==> src/rtl/priority_resolver_n_if.sv <==
// ----------------------------------------------------------------------------
// priority_resolver_n_if
// Bus bundle between the PIC front end and the priority resolver.
//
// Signals (direction seen from the resolver, i.e. the slave modport):
//   irq          in   raw request lines, synchronous to the clock
//   imr          in   mask, 1 = channel masked
//   inta         in   acknowledge, active low
//   eoi_valid    in   one-cycle EOI / rotation command strobe
//   eoi_specific in   1 = EOI targets eoi_level, 0 = non-specific
//   eoi_rotate   in   1 = rotate priority with this EOI
//   set_pri      in   one-cycle strobe: lowest priority <= eoi_level
//   eoi_level    in   level operand for specific EOI / set_pri
//   int_req      out  interrupt request to the CPU (INT)
//   irr          out  interrupt request register
//   isr          out  in-service register
//   vec          out  acknowledged level index
//   vec_valid    out  one-cycle pulse, vec valid
// ----------------------------------------------------------------------------
interface priority_resolver_n_if #(
    parameter int N_IRQ = 8,
    parameter int LVL_W = $clog2(N_IRQ)
);
    logic [N_IRQ-1:0] irq;
    logic [N_IRQ-1:0] imr;
    logic             inta;
    logic             eoi_valid;
    logic             eoi_specific;
    logic             eoi_rotate;
    logic             set_pri;
    logic [LVL_W-1:0] eoi_level;
    logic             int_req;
    logic [N_IRQ-1:0] irr;
    logic [N_IRQ-1:0] isr;
    logic [LVL_W-1:0] vec;
    logic             vec_valid;

    modport master (
        output irq, imr, inta, eoi_valid, eoi_specific, eoi_rotate, set_pri, eoi_level,
        input  int_req, irr, isr, vec, vec_valid
    );

    modport slave (
        input  irq, imr, inta, eoi_valid, eoi_specific, eoi_rotate, set_pri, eoi_level,
        output int_req, irr, isr, vec, vec_valid
    );
endinterface

==> src/rtl/priority_resolver_n.sv <==
// ----------------------------------------------------------------------------
// priority_resolver_n
// Interrupt priority resolver for an 8259A-compatible PIC. Holds the
// edge-triggered request register, the in-service register and the rotating
// lowest-priority pointer, drives INT and runs the two-pulse INTA sequence
// that hands the acknowledged level index to the data-bus block.
//
// Ports:
//   clk_i    clock, all state updates on the rising edge
//   rst_n_i  synchronous active-low reset
//   pic_s    priority_resolver_n_if slave modport (requests, mask, INTA,
//            EOI/rotation commands in; INT, IRR, ISR, VEC, VEC_VALID out)
//
// Build option:
//   PRI_RES_AEOI_EN  automatic EOI on the second INTA edge (ISR[W] clears
//                    as VEC_VALID rises, eoi_rotate at that edge rotates).
//
// state | meaning
// ------+-----------------------------------------------------------
// IDLE  | waiting for first INTA falling edge, INT may be asserted
// ACK2  | level latched, waiting for second INTA edge, INT held low
// ----------------------------------------------------------------------------
module priority_resolver_n #(
    parameter int N_IRQ = 8,
    parameter int LVL_W = $clog2(N_IRQ)
) (
    input  logic                 clk_i,
    input  logic                 rst_n_i,
    priority_resolver_n_if.slave pic_s
);

    typedef enum logic {
        S_IDLE = 1'b0,
        S_ACK2 = 1'b1
    } state_t;

    typedef struct packed {
        logic             found;
        logic [LVL_W-1:0] idx;
        logic [LVL_W-1:0] rank;   // 0 = highest priority
    } pick_t;

    // Highest-priority set bit of v, with priority order lp+1, lp+2, ... mod N.
    // Scans from lowest to highest priority so the last hit is the winner.
    function automatic pick_t pick_highest(input logic [N_IRQ-1:0] v,
                                           input logic [LVL_W-1:0] lp);
        pick_t            r;
        int               pos;
        logic [LVL_W-1:0] pidx;
        r = '0;
        for (int k = N_IRQ; k >= 1; k--) begin
            pos = int'(lp) + k;
            if (pos >= N_IRQ) pos = pos - N_IRQ;
            pidx = pos[LVL_W-1:0];
            if (v[pidx]) begin
                r.found = 1'b1;
                r.idx   = pidx;
                r.rank  = LVL_W'(k - 1);
            end
        end
        return r;
    endfunction

    state_t           state_q, state_d;
    logic [N_IRQ-1:0] irq_r_q, irq_r_d;       // registered IRQ
    logic [N_IRQ-1:0] irq_prev_q, irq_prev_d; // previous registered IRQ
    logic             inta_prev_q, inta_prev_d;
    logic [N_IRQ-1:0] irr_q, irr_d;
    logic [N_IRQ-1:0] isr_q, isr_d;
    logic [LVL_W-1:0] lp_q, lp_d;
    logic [LVL_W-1:0] w_q, w_d;
    logic [LVL_W-1:0] vec_q, vec_d;
    logic             vec_valid_q, vec_valid_d;
    logic             int_q, int_d;
`ifdef PRI_RES_AEOI_EN
    logic             spur_q, spur_d;
`endif

    pick_t            cand;
    pick_t            top_isr;
    logic             inta_fall;
    logic             lvl_ok;
    logic [N_IRQ-1:0] irq_edge;
    logic [N_IRQ-1:0] eoi_clr;
    logic [N_IRQ-1:0] ack_set;

    always_comb begin
        state_d     = state_q;
        irq_r_d     = pic_s.irq;
        irq_prev_d  = irq_r_q;
        inta_prev_d = pic_s.inta;
        lp_d        = lp_q;
        w_d         = w_q;
        vec_d       = vec_q;
        vec_valid_d = 1'b0;
`ifdef PRI_RES_AEOI_EN
        spur_d      = spur_q;
`endif
        eoi_clr     = '0;
        ack_set     = '0;

        irq_edge  = irq_r_q & ~irq_prev_q;
        inta_fall = inta_prev_q & ~pic_s.inta;
        lvl_ok    = int'(pic_s.eoi_level) < N_IRQ;
        cand      = pick_highest(irr_q & ~pic_s.imr, lp_q);
        top_isr   = pick_highest(isr_q, lp_q);

        // EOI takes precedence over SET_PRI in the same cycle.
        if (pic_s.eoi_valid) begin
            if (isr_q != '0) begin
                if (pic_s.eoi_specific) begin
                    if (lvl_ok) begin
                        eoi_clr[pic_s.eoi_level] = 1'b1;
                        if (pic_s.eoi_rotate) lp_d = pic_s.eoi_level;
                    end
                end else begin
                    eoi_clr[top_isr.idx] = 1'b1;
                    if (pic_s.eoi_rotate) lp_d = top_isr.idx;
                end
            end
        end else if (pic_s.set_pri && lvl_ok) begin
            lp_d = pic_s.eoi_level;
        end

        case (state_q)
            S_IDLE: begin
                if (inta_fall) begin
                    state_d = S_ACK2;
                    if (cand.found) begin
                        w_d               = cand.idx;
                        ack_set[cand.idx] = 1'b1;
`ifdef PRI_RES_AEOI_EN
                        spur_d            = 1'b0;
`endif
                    end else begin
                        w_d = LVL_W'(N_IRQ - 1);
`ifdef PRI_RES_AEOI_EN
                        spur_d = 1'b1;
`endif
                    end
                end
            end
            S_ACK2: begin
                if (inta_fall) begin
                    state_d     = S_IDLE;
                    vec_d       = w_q;
                    vec_valid_d = 1'b1;
`ifdef PRI_RES_AEOI_EN
                    if (!spur_q) begin
                        eoi_clr[w_q] = 1'b1;
                        if (pic_s.eoi_rotate) lp_d = w_q;
                    end
`endif
                end
            end
            default: state_d = S_IDLE;
        endcase

        // Clear before set: an acknowledge wins over a same-cycle EOI on one bit.
        isr_d = (isr_q & ~eoi_clr) | ack_set;
        irr_d = (irr_q & ~ack_set) | irq_edge;

        // INT is evaluated from the current registers, forced low when leaving IDLE.
        int_d = (state_d == S_IDLE) && cand.found &&
                (!top_isr.found || (cand.rank < top_isr.rank));
    end

    always_ff @(posedge clk_i) begin
        if (!rst_n_i) begin
            state_q     <= S_IDLE;
            irq_r_q     <= '1;
            irq_prev_q  <= '1;
            inta_prev_q <= 1'b0;
            irr_q       <= '0;
            isr_q       <= '0;
            lp_q        <= LVL_W'(N_IRQ - 1);
            w_q         <= '0;
            vec_q       <= '0;
            vec_valid_q <= 1'b0;
            int_q       <= 1'b0;
`ifdef PRI_RES_AEOI_EN
            spur_q      <= 1'b0;
`endif
        end else begin
            state_q     <= state_d;
            irq_r_q     <= irq_r_d;
            irq_prev_q  <= irq_prev_d;
            inta_prev_q <= inta_prev_d;
            irr_q       <= irr_d;
            isr_q       <= isr_d;
            lp_q        <= lp_d;
            w_q         <= w_d;
            vec_q       <= vec_d;
            vec_valid_q <= vec_valid_d;
            int_q       <= int_d;
`ifdef PRI_RES_AEOI_EN
            spur_q      <= spur_d;
`endif
        end
    end

    assign pic_s.int_req   = int_q;
    assign pic_s.irr       = irr_q;
    assign pic_s.isr       = isr_q;
    assign pic_s.vec       = vec_q;
    assign pic_s.vec_valid = vec_valid_q;

endmodule

==> src/flat_wrapper.sv <==
// flat-port wrapper written by rule: the top's interface ports become plain ports
module priority_resolver_n_flat 
#(
    parameter int N_IRQ = 8,
    parameter int LVL_W = $clog2(N_IRQ)
)
  (clk_i, rst_n_i, pic_s_irq, pic_s_imr, pic_s_inta, pic_s_eoi_valid, pic_s_eoi_specific, pic_s_eoi_rotate, pic_s_set_pri, pic_s_eoi_level, pic_s_int_req, pic_s_irr, pic_s_isr, pic_s_vec, pic_s_vec_valid);
  priority_resolver_n_if #(.N_IRQ(N_IRQ), .LVL_W(LVL_W)) pic_s_i ();
  input  logic clk_i;
  input  logic rst_n_i;
  input wire logic [$bits(pic_s_i.irq)-1:0] pic_s_irq;
  input wire logic [$bits(pic_s_i.imr)-1:0] pic_s_imr;
  input wire logic [$bits(pic_s_i.inta)-1:0] pic_s_inta;
  input wire logic [$bits(pic_s_i.eoi_valid)-1:0] pic_s_eoi_valid;
  input wire logic [$bits(pic_s_i.eoi_specific)-1:0] pic_s_eoi_specific;
  input wire logic [$bits(pic_s_i.eoi_rotate)-1:0] pic_s_eoi_rotate;
  input wire logic [$bits(pic_s_i.set_pri)-1:0] pic_s_set_pri;
  input wire logic [$bits(pic_s_i.eoi_level)-1:0] pic_s_eoi_level;
  output wire logic [$bits(pic_s_i.int_req)-1:0] pic_s_int_req;
  output wire logic [$bits(pic_s_i.irr)-1:0] pic_s_irr;
  output wire logic [$bits(pic_s_i.isr)-1:0] pic_s_isr;
  output wire logic [$bits(pic_s_i.vec)-1:0] pic_s_vec;
  output wire logic [$bits(pic_s_i.vec_valid)-1:0] pic_s_vec_valid;
  assign pic_s_i.irq = pic_s_irq;
  assign pic_s_i.imr = pic_s_imr;
  assign pic_s_i.inta = pic_s_inta;
  assign pic_s_i.eoi_valid = pic_s_eoi_valid;
  assign pic_s_i.eoi_specific = pic_s_eoi_specific;
  assign pic_s_i.eoi_rotate = pic_s_eoi_rotate;
  assign pic_s_i.set_pri = pic_s_set_pri;
  assign pic_s_i.eoi_level = pic_s_eoi_level;
  assign pic_s_int_req = pic_s_i.int_req;
  assign pic_s_irr = pic_s_i.irr;
  assign pic_s_isr = pic_s_i.isr;
  assign pic_s_vec = pic_s_i.vec;
  assign pic_s_vec_valid = pic_s_i.vec_valid;
  priority_resolver_n #(.N_IRQ(N_IRQ), .LVL_W(LVL_W)) u_core (.clk_i(clk_i), .rst_n_i(rst_n_i), .pic_s(pic_s_i));
endmodule
==> config.mk <==
export PLATFORM = ihp-sg13g2
export DESIGN_NAME = priority_resolver_n_flat
export DESIGN_NICKNAME = d
export VERILOG_FILES = /design/src/rtl/priority_resolver_n_if.sv /design/src/rtl/priority_resolver_n.sv /design/src/flat_wrapper.sv
export SDC_FILE = /design/constraint.sdc
export NUM_CORES = 1
export LEC_CHECK = 0
export BUFFER_PORTS_ARGS = -buffer_cell sg13g2_buf_2
export CORE_MARGIN = 25
export CORE_UTILIZATION = 30
export DETAILED_ROUTE_END_ITERATION = 12
export GPL_TIMING_DRIVEN = 1
export HOLD_SLACK_MARGIN = 0.03
export MAX_ROUTING_LAYER = Metal4
export PLACE_DENSITY = 0.49
export SYNTH_ARGS = -nofsm -noshare
export SYNTH_HDL_FRONTEND = slang
export SYNTH_SLANG_ARGS = --single-unit
==> constraint.sdc <==
create_clock -name clk_i -period 4.65 [get_ports clk_i]
set_input_delay 0.6975 -clock clk_i [delete_from_list [all_inputs] [get_ports clk_i]]
set_output_delay 0.6975 -clock clk_i [all_outputs]
set_load 0.02 [all_outputs]
==> flow_metrics.env, run 1 <==
export IMPL_vias=4274
export IMPL_power_frac_clock_pct=23.0
export IMPL_firstDrtPassIters=4
export IMPL_cp_data_required_time_ns=4.70
export IMPL_wl_metal4_microns=459
export IMPL_hold_violations=0
export IMPL_reg2reg_depth=12
export IMPL_crit_type="flop to flop"
export IMPL_drive_above_1_share_pct=11.9
export IMPL_synth_top_area_share_pct=26.1
export IMPL_cp_start_kind="flop"
export IMPL_slew_limit_headroom_pct=71.6
export IMPL_die_w_microns=218
export IMPL_fin_crit_sh_pct=59.8
export IMPL_ys_seq_area_share_pct=26.1
export IMPL_switching_share_pct=25.4
export IMPL_yosys_warnings=1
export IMPL_cts_clk_slew_worst_paths_ns=0.03
export IMPL_portBuffers=46
export IMPL_period_minus_slack_ns=2.78
export IMPL_p_per_area_nw_per_um2=122
export IMPL_drt_wl_total_mm=19.0
export IMPL_setup_violations=0
export IMPL_wl_per_cell_microns=29.5
export IMPL_cts_tree="built"
export IMPL_cp_end_kind="flop"
export IMPL_die_height_microns=218
export IMPL_p_comb_share_pct=27.5
export IMPL_grt_setup_unrepaired="false"
export IMPL_synth_flop_cell="dfrbpq_1"
export IMPL_vias_per_cell=6.62
export IMPL_area_growth_pct=5.39
export IMPL_syn_inst=551
export IMPL_arrival_ns=2.84
export IMPL_cts_setup_buffers=0
export IMPL_syn_area_per_cell_sq_um=15.3
export IMPL_dieArea_sq_um=47400
export IMPL_path_max_fanout=8
export IMPL_max_cap_viol_count=0
export IMPL_gp_congestion=0.609
export IMPL_metal2_length_mm=10.1
export IMPL_initial_core_util_pct=31.1
export IMPL_final_max_slew_viol_count=0
export IMPL_grt_antenna_before_repair=0
export IMPL_h_tree_depth=3
export IMPL_yosys_top_cells_area="dfrbpq_1, mux4_1, o21ai_1, mux2_1, buf_8"
export IMPL_clock_sinks=45
export IMPL_cts_buffer_depth=2
export IMPL_yosysMostFrequentCell="o21ai_1"
export IMPL_grt_use_total_pct=7.37
export IMPL_grt_max_degree=9
export IMPL_wl_metal3_mm=8.45
export IMPL_synth_seq_cells=45
export IMPL_ir_worst_vdd_v=0.00254
export IMPL_synth_top_cell_by_area="dfrbpq_1"
export IMPL_hpwl_mm=15.5
export IMPL_ys_top_cells_by_count="o21ai_1, dfrbpq_1, nand2b_1, nor2_1, a21oi_1"
export IMPL_fmax_ghz=0.359
export IMPL_cts_hold_buf=0
export IMPL_ioPinCount=47
export IMPL_seq_power_share_pct=49.5
export IMPL_globalRoute_totalOverflow=0
export IMPL_tap_cells=0
export IMPL_hold_depth=1
export IMPL_leakage_nw=1170
export IMPL_row_count=43
export IMPL_p_int_uw=812
export IMPL_drc=0
export IMPL_hold_path_class="flop to flop"
export IMPL_fanout_violations=0
export IMPL_numCtsBuffers=9
export IMPL_grt_pass1_wl_mm=29.5
export IMPL_final_setup_tns_ns=0
export IMPL_syn_area_sq_um=8440
export IMPL_ctsResizeCount=0
export IMPL_worstSkewPairLatency_ns=0.18
export IMPL_nets=671
export IMPL_drtIter0Drc=204
export IMPL_status="finished clean"
export IMPL_grt_pass1_vias=4408
export IMPL_fin_total_pwr_mw=1.09
export IMPL_cts_root_buf="buf_8"
export IMPL_core_area_sq_um=27200
export IMPL_ant_nets=0
export IMPL_fin_skew_ns=0.00382
export IMPL_tightest_slew_ns=0.712
export IMPL_synth_distinct_cells=40
export IMPL_num_antenna_cells=0
export IMPL_p_sw_uw=277
[layout make-up]
cell class | instances | area (sq um)
flip-flops and latches | 45 | 2200
inverters | 14 | 94.3
fillers | 1832 | 18300
multi-input cells | 433 | 5260
clock buffers | 9 | 212
clock inverters | 3 | 16.3
repair buffers | 97 | 787
tie cells | 45 | 327
[kinds of logic (layout without fill, tap and decap cells)]
group / count (synthesis) / after routing / share of synthesized area, %
simple gates: 234 / 234 / 25.7
mux: 58 / 58 / 19.0
compound gates: 138 / 138 / 17.0
xor+xnor: 3 / 3 / 0.516
flops: 45 / 45 / 26.1
buf+inv: 72 / 123 / 11.5
other cells: 1 / 45 / 0.0860
[power groups by stage]
stage	logic, mW	clock network (mW)	registers, mW
floorplan	0.259	0	0.543
global placement	0.294	0	0.543
detailed placement	0.296	0	0.544
CTS	0.297	0.259	0.539
global route	0.324	0.276	0.540
finish	0.300	0.251	0.539
[sequential cells by signal (all words and copies together), names as in the netlist]
register                cells
u_core.pic_s.irr            8
u_core.w_q                  3
u_core.pic_s.vec            3
u_core.inta_prev_q          1
u_core.state_q              1
u_core.irq_prev_q           8
u_core.lp_q                 3
u_core.pic_s.vec_valid      1
u_core.pic_s.isr            8
u_core.irq_prev_d           8
u_core.pic_s.int_req        1
[through the flow]
stage | instances | instance area (sq um) | hold slack [ns] | utilization (%) | setup slack [ns]
after floorplan | 595 | 8760 | 0.261 | - | 2.57
after global placement | 634 | 8670 | 0.270 | 31.9 | 1.81
after detailed placement | 634 | 8670 | 0.272 | 31.9 | 1.82
after CTS | 646 | 8900 | 0.279 | 32.8 | 1.83
after global routing | 646 | 8900 | 0.293 | 32.8 | 1.65
final | 646 | 8900 | 0.274 | 32.8 | 1.87
[metal layers]
layer,share of wire [%],vias to the layer above,GRT usage [%]
Metal1,-,2209,-
Metal2,53,1982,13.2
Metal3,44,83,8.51
Metal4,2.4,0,0.0551
Metal5,0,-,-
[cell usage in the layout, fill, tap and decap left out, types with 27 or more instances in the layout]
master | synthesis | layout
tiehi | 1 | 45
dfrbpq_1 | 45 | 45
buf_1 | 20 | 51
mux4_1 | 27 | 27
nand2b_1 | 36 | 36
nand2_1 | 30 | 30
a21oi_1 | 31 | 31
buf_2 | 14 | 46
nor2_1 | 33 | 33
o21ai_1 | 56 | 56
[final timing paths]
kind	start	to	slack, ns
hold reg to reg	u_core.irq_prev_d[2]$_SDFF_PN1_	u_core.irq_prev_q[2]$_SDFF_PN1_	0.27
setup / recovery	u_core.lp_q[1]$_SDFFE_PN1P_	u_core.pic_s.isr[5]$_SDFF_PN0_	1.87
hold / removal	u_core.irq_prev_d[2]$_SDFF_PN1_	u_core.irq_prev_q[2]$_SDFF_PN1_	0.27
setup reg to reg	u_core.lp_q[1]$_SDFFE_PN1P_	u_core.pic_s.isr[5]$_SDFF_PN0_	1.87
[critical path, stage by stage, from the launching register on]
cell	delay, ns
dfrbpq_1	0.25
buf_1	0.18
buf_1	0.18
nor2_2	0.22
xnor2_1	0.25
mux2_1	0.23
buf_1	0.14
a21o_1	0.13
a21o_1	0.13
a221oi_1	0.45
buf_1	0.24
nand4_1	0.18
o21ai_1	0.06
Power figures use the tool's default switching activity.
==> run 2, diff against run 1 <==
==> constraint.sdc (replaced) <==
create_clock -name clk_i -period 2.8 [get_ports clk_i]
set_input_delay 0.42 -clock clk_i [delete_from_list [all_inputs] [get_ports clk_i]]
set_output_delay 0.42 -clock clk_i [all_outputs]
set_load 0.02 [all_outputs]
==> flow_metrics.env, run 2 (same netlist as run 1, synthesis figures left out) <==
export IMPL_ir_worst_vdd_v=0.00259
export IMPL_tap_cells=0
export IMPL_drt_wl_total_mm=19.8
export IMPL_nets=679
export IMPL_cts_buffer_depth=2
export IMPL_vias=4388
export IMPL_worstSkewPairLatency_ns=0.18
export IMPL_dr_max_layer_used="Metal4"
export IMPL_final_max_slew_viol_count=0
export IMPL_metal2_length_mm=10.3
export IMPL_grt_use_total_pct=7.67
export IMPL_vias_per_cell=6.71
export IMPL_drc=0
export IMPL_final_setup_tns_ns=0
export IMPL_hpwl_mm=16.3
export IMPL_h_tree_depth=3
export IMPL_cp_data_required_time_ns=2.85
export IMPL_die_height_microns=218
export IMPL_cts_hold_buf=0
export IMPL_grt_setup_unrepaired="false"
export IMPL_fin_skew_ns=0.00370
export IMPL_gp_congestion=0.619
export IMPL_ant_nets=0
export IMPL_num_antenna_cells=0
export IMPL_dieArea_sq_um=47400
export IMPL_status="finished clean"
export IMPL_firstDrtPassIters=5
export IMPL_max_cap_viol_count=0
export IMPL_setup_violations=0
export IMPL_place_inst=642
export IMPL_cts_setup_buffers=0
export IMPL_tightest_slew_ns=0.460
export IMPL_cp_slowest_cell="a22oi_1"
export IMPL_ioPinCount=47
export IMPL_final_cell_mix="o21ai_1, buf_1, buf_2"
export IMPL_cp_start_kind="flop"
export IMPL_fmax_ghz=0.419
export IMPL_grt_pass1_wl_mm=30.9
export IMPL_area_growth_pct=6.15
export IMPL_numCtsBuffers=9
export IMPL_globalRoute_totalOverflow=0
export IMPL_initial_core_util_pct=31.1
export IMPL_fanout_violations=0
export IMPL_hold_violations=0
export IMPL_p_per_area_nw_per_um2=202
export IMPL_portBuffers=46
export IMPL_core_area_sq_um=27200
export IMPL_cts_tree="built"
export IMPL_row_count=43
export IMPL_wl_per_cell_microns=30.3
export IMPL_grt_antenna_before_repair=0
export IMPL_crit_chain="buf_1 -> buf_1 -> buf_1 -> mux4_1 -> mux2_1 -> nand2b_1 -> a21oi_1 -> a221oi_1 -> a22oi_1 -> and4_1 -> o21ai_1"
export IMPL_ctsResizeCount=0
export IMPL_wl_metal3_mm=8.78
export IMPL_clock_sinks=45
export IMPL_cts_clk_slew_worst_paths_ns=0.03
export IMPL_path_max_fanout=8
export IMPL_period_minus_slack_ns=2.39
export IMPL_timing_hold_ws_ns=0.276
export IMPL_drtIter0Drc=297
export IMPL_crit_type="flop to flop"
export IMPL_crit_path_max_incr_delay_ns=0.32
export IMPL_final_cells=654
export IMPL_drive_above_1_share_pct=12.2
export IMPL_hold_path_class="flop to flop"
export IMPL_wl_metal4_microns=695
export IMPL_fin_crit_sh_pct=85.3
export IMPL_grt_max_degree=9
export IMPL_cts_root_buf="buf_8"
export IMPL_die_w_microns=218
export IMPL_leakage_nw=1170
export IMPL_cp_common_cell="buf_1"
export IMPL_slew_limit_headroom_pct=81.7
export IMPL_grt_pass1_vias=4515
export IMPL_cp_end_kind="flop"
export IMPL_fin_total_pwr_mw=1.81
export IMPL_arrival_ns=2.44
run 2: where the power goes:
group	switching [mW]	internal (mW)
clock network	0.169	0.239
logic	0.271	0.231
registers	0.0165	0.880
total	0.456	1.35
run 2: per-layer routing:
| layer | up-vias | GRT usage (%) |
|---|---|---|
| Metal1 | 2225 | - |
| Metal2 | 2012 | 13.8 |
| Metal3 | 151 | 8.85 |
| Metal4 | 0 | 0.0643 |
| Metal5 | - | - |
run 2: worst paths after layout:
path | from | end | slack, ns | depth (start not counted)
setup / recovery | u_core.lp_q[0]$_SDFFE_PN1P_ | u_core.pic_s.isr[2]$_SDFF_PN0_ | 0.41 | 11
hold / removal | u_core.irq_prev_d[2]$_SDFF_PN1_ | u_core.irq_prev_q[2]$_SDFF_PN1_ | 0.28 | 1
setup reg to reg | u_core.lp_q[0]$_SDFFE_PN1P_ | u_core.pic_s.isr[2]$_SDFF_PN0_ | 0.41 | 11
hold reg to reg | u_core.irq_prev_d[2]$_SDFF_PN1_ | u_core.irq_prev_q[2]$_SDFF_PN1_ | 0.28 | 1
run 2: metrics by stage:
stage / setup WS, ns / cell area, sq um / util [%]
2_1_floorplan: 0.998 / 8760 / -
3_3_place_gp: 0.453 / 8730 / 32.2
3_5_place_dp: 0.418 / 8730 / 32.2
4_1_cts: 0.415 / 8960 / 33.0
5_1_grt: 0.252 / 8960 / 33.0
6_report: 0.411 / 8960 / 33.0
run 2: critical path: cells and delay by family, from the launching register on:
family / cells / cell delay (ns)
multiplexers: 2 / 0.47
buffers and inverters: 3 / 0.56
AO/OA/AOI/OAI: 4 / 0.59
AND/OR/NAND/NOR: 2 / 0.34
flip-flops: 1 / 0.28
run 2: final cells by class:
| class | instances | area (sq um) |
|---|---|---|
| tie cells | 45 | 327 |
| fillers | 1837 | 18200 |
| inverters | 14 | 94.3 |
| clock inverters | 3 | 16.3 |
| flip-flops and latches | 45 | 2200 |
| repair buffers | 105 | 851 |
| multi-input cells | 433 | 5260 |
| clock buffers | 9 | 212 |
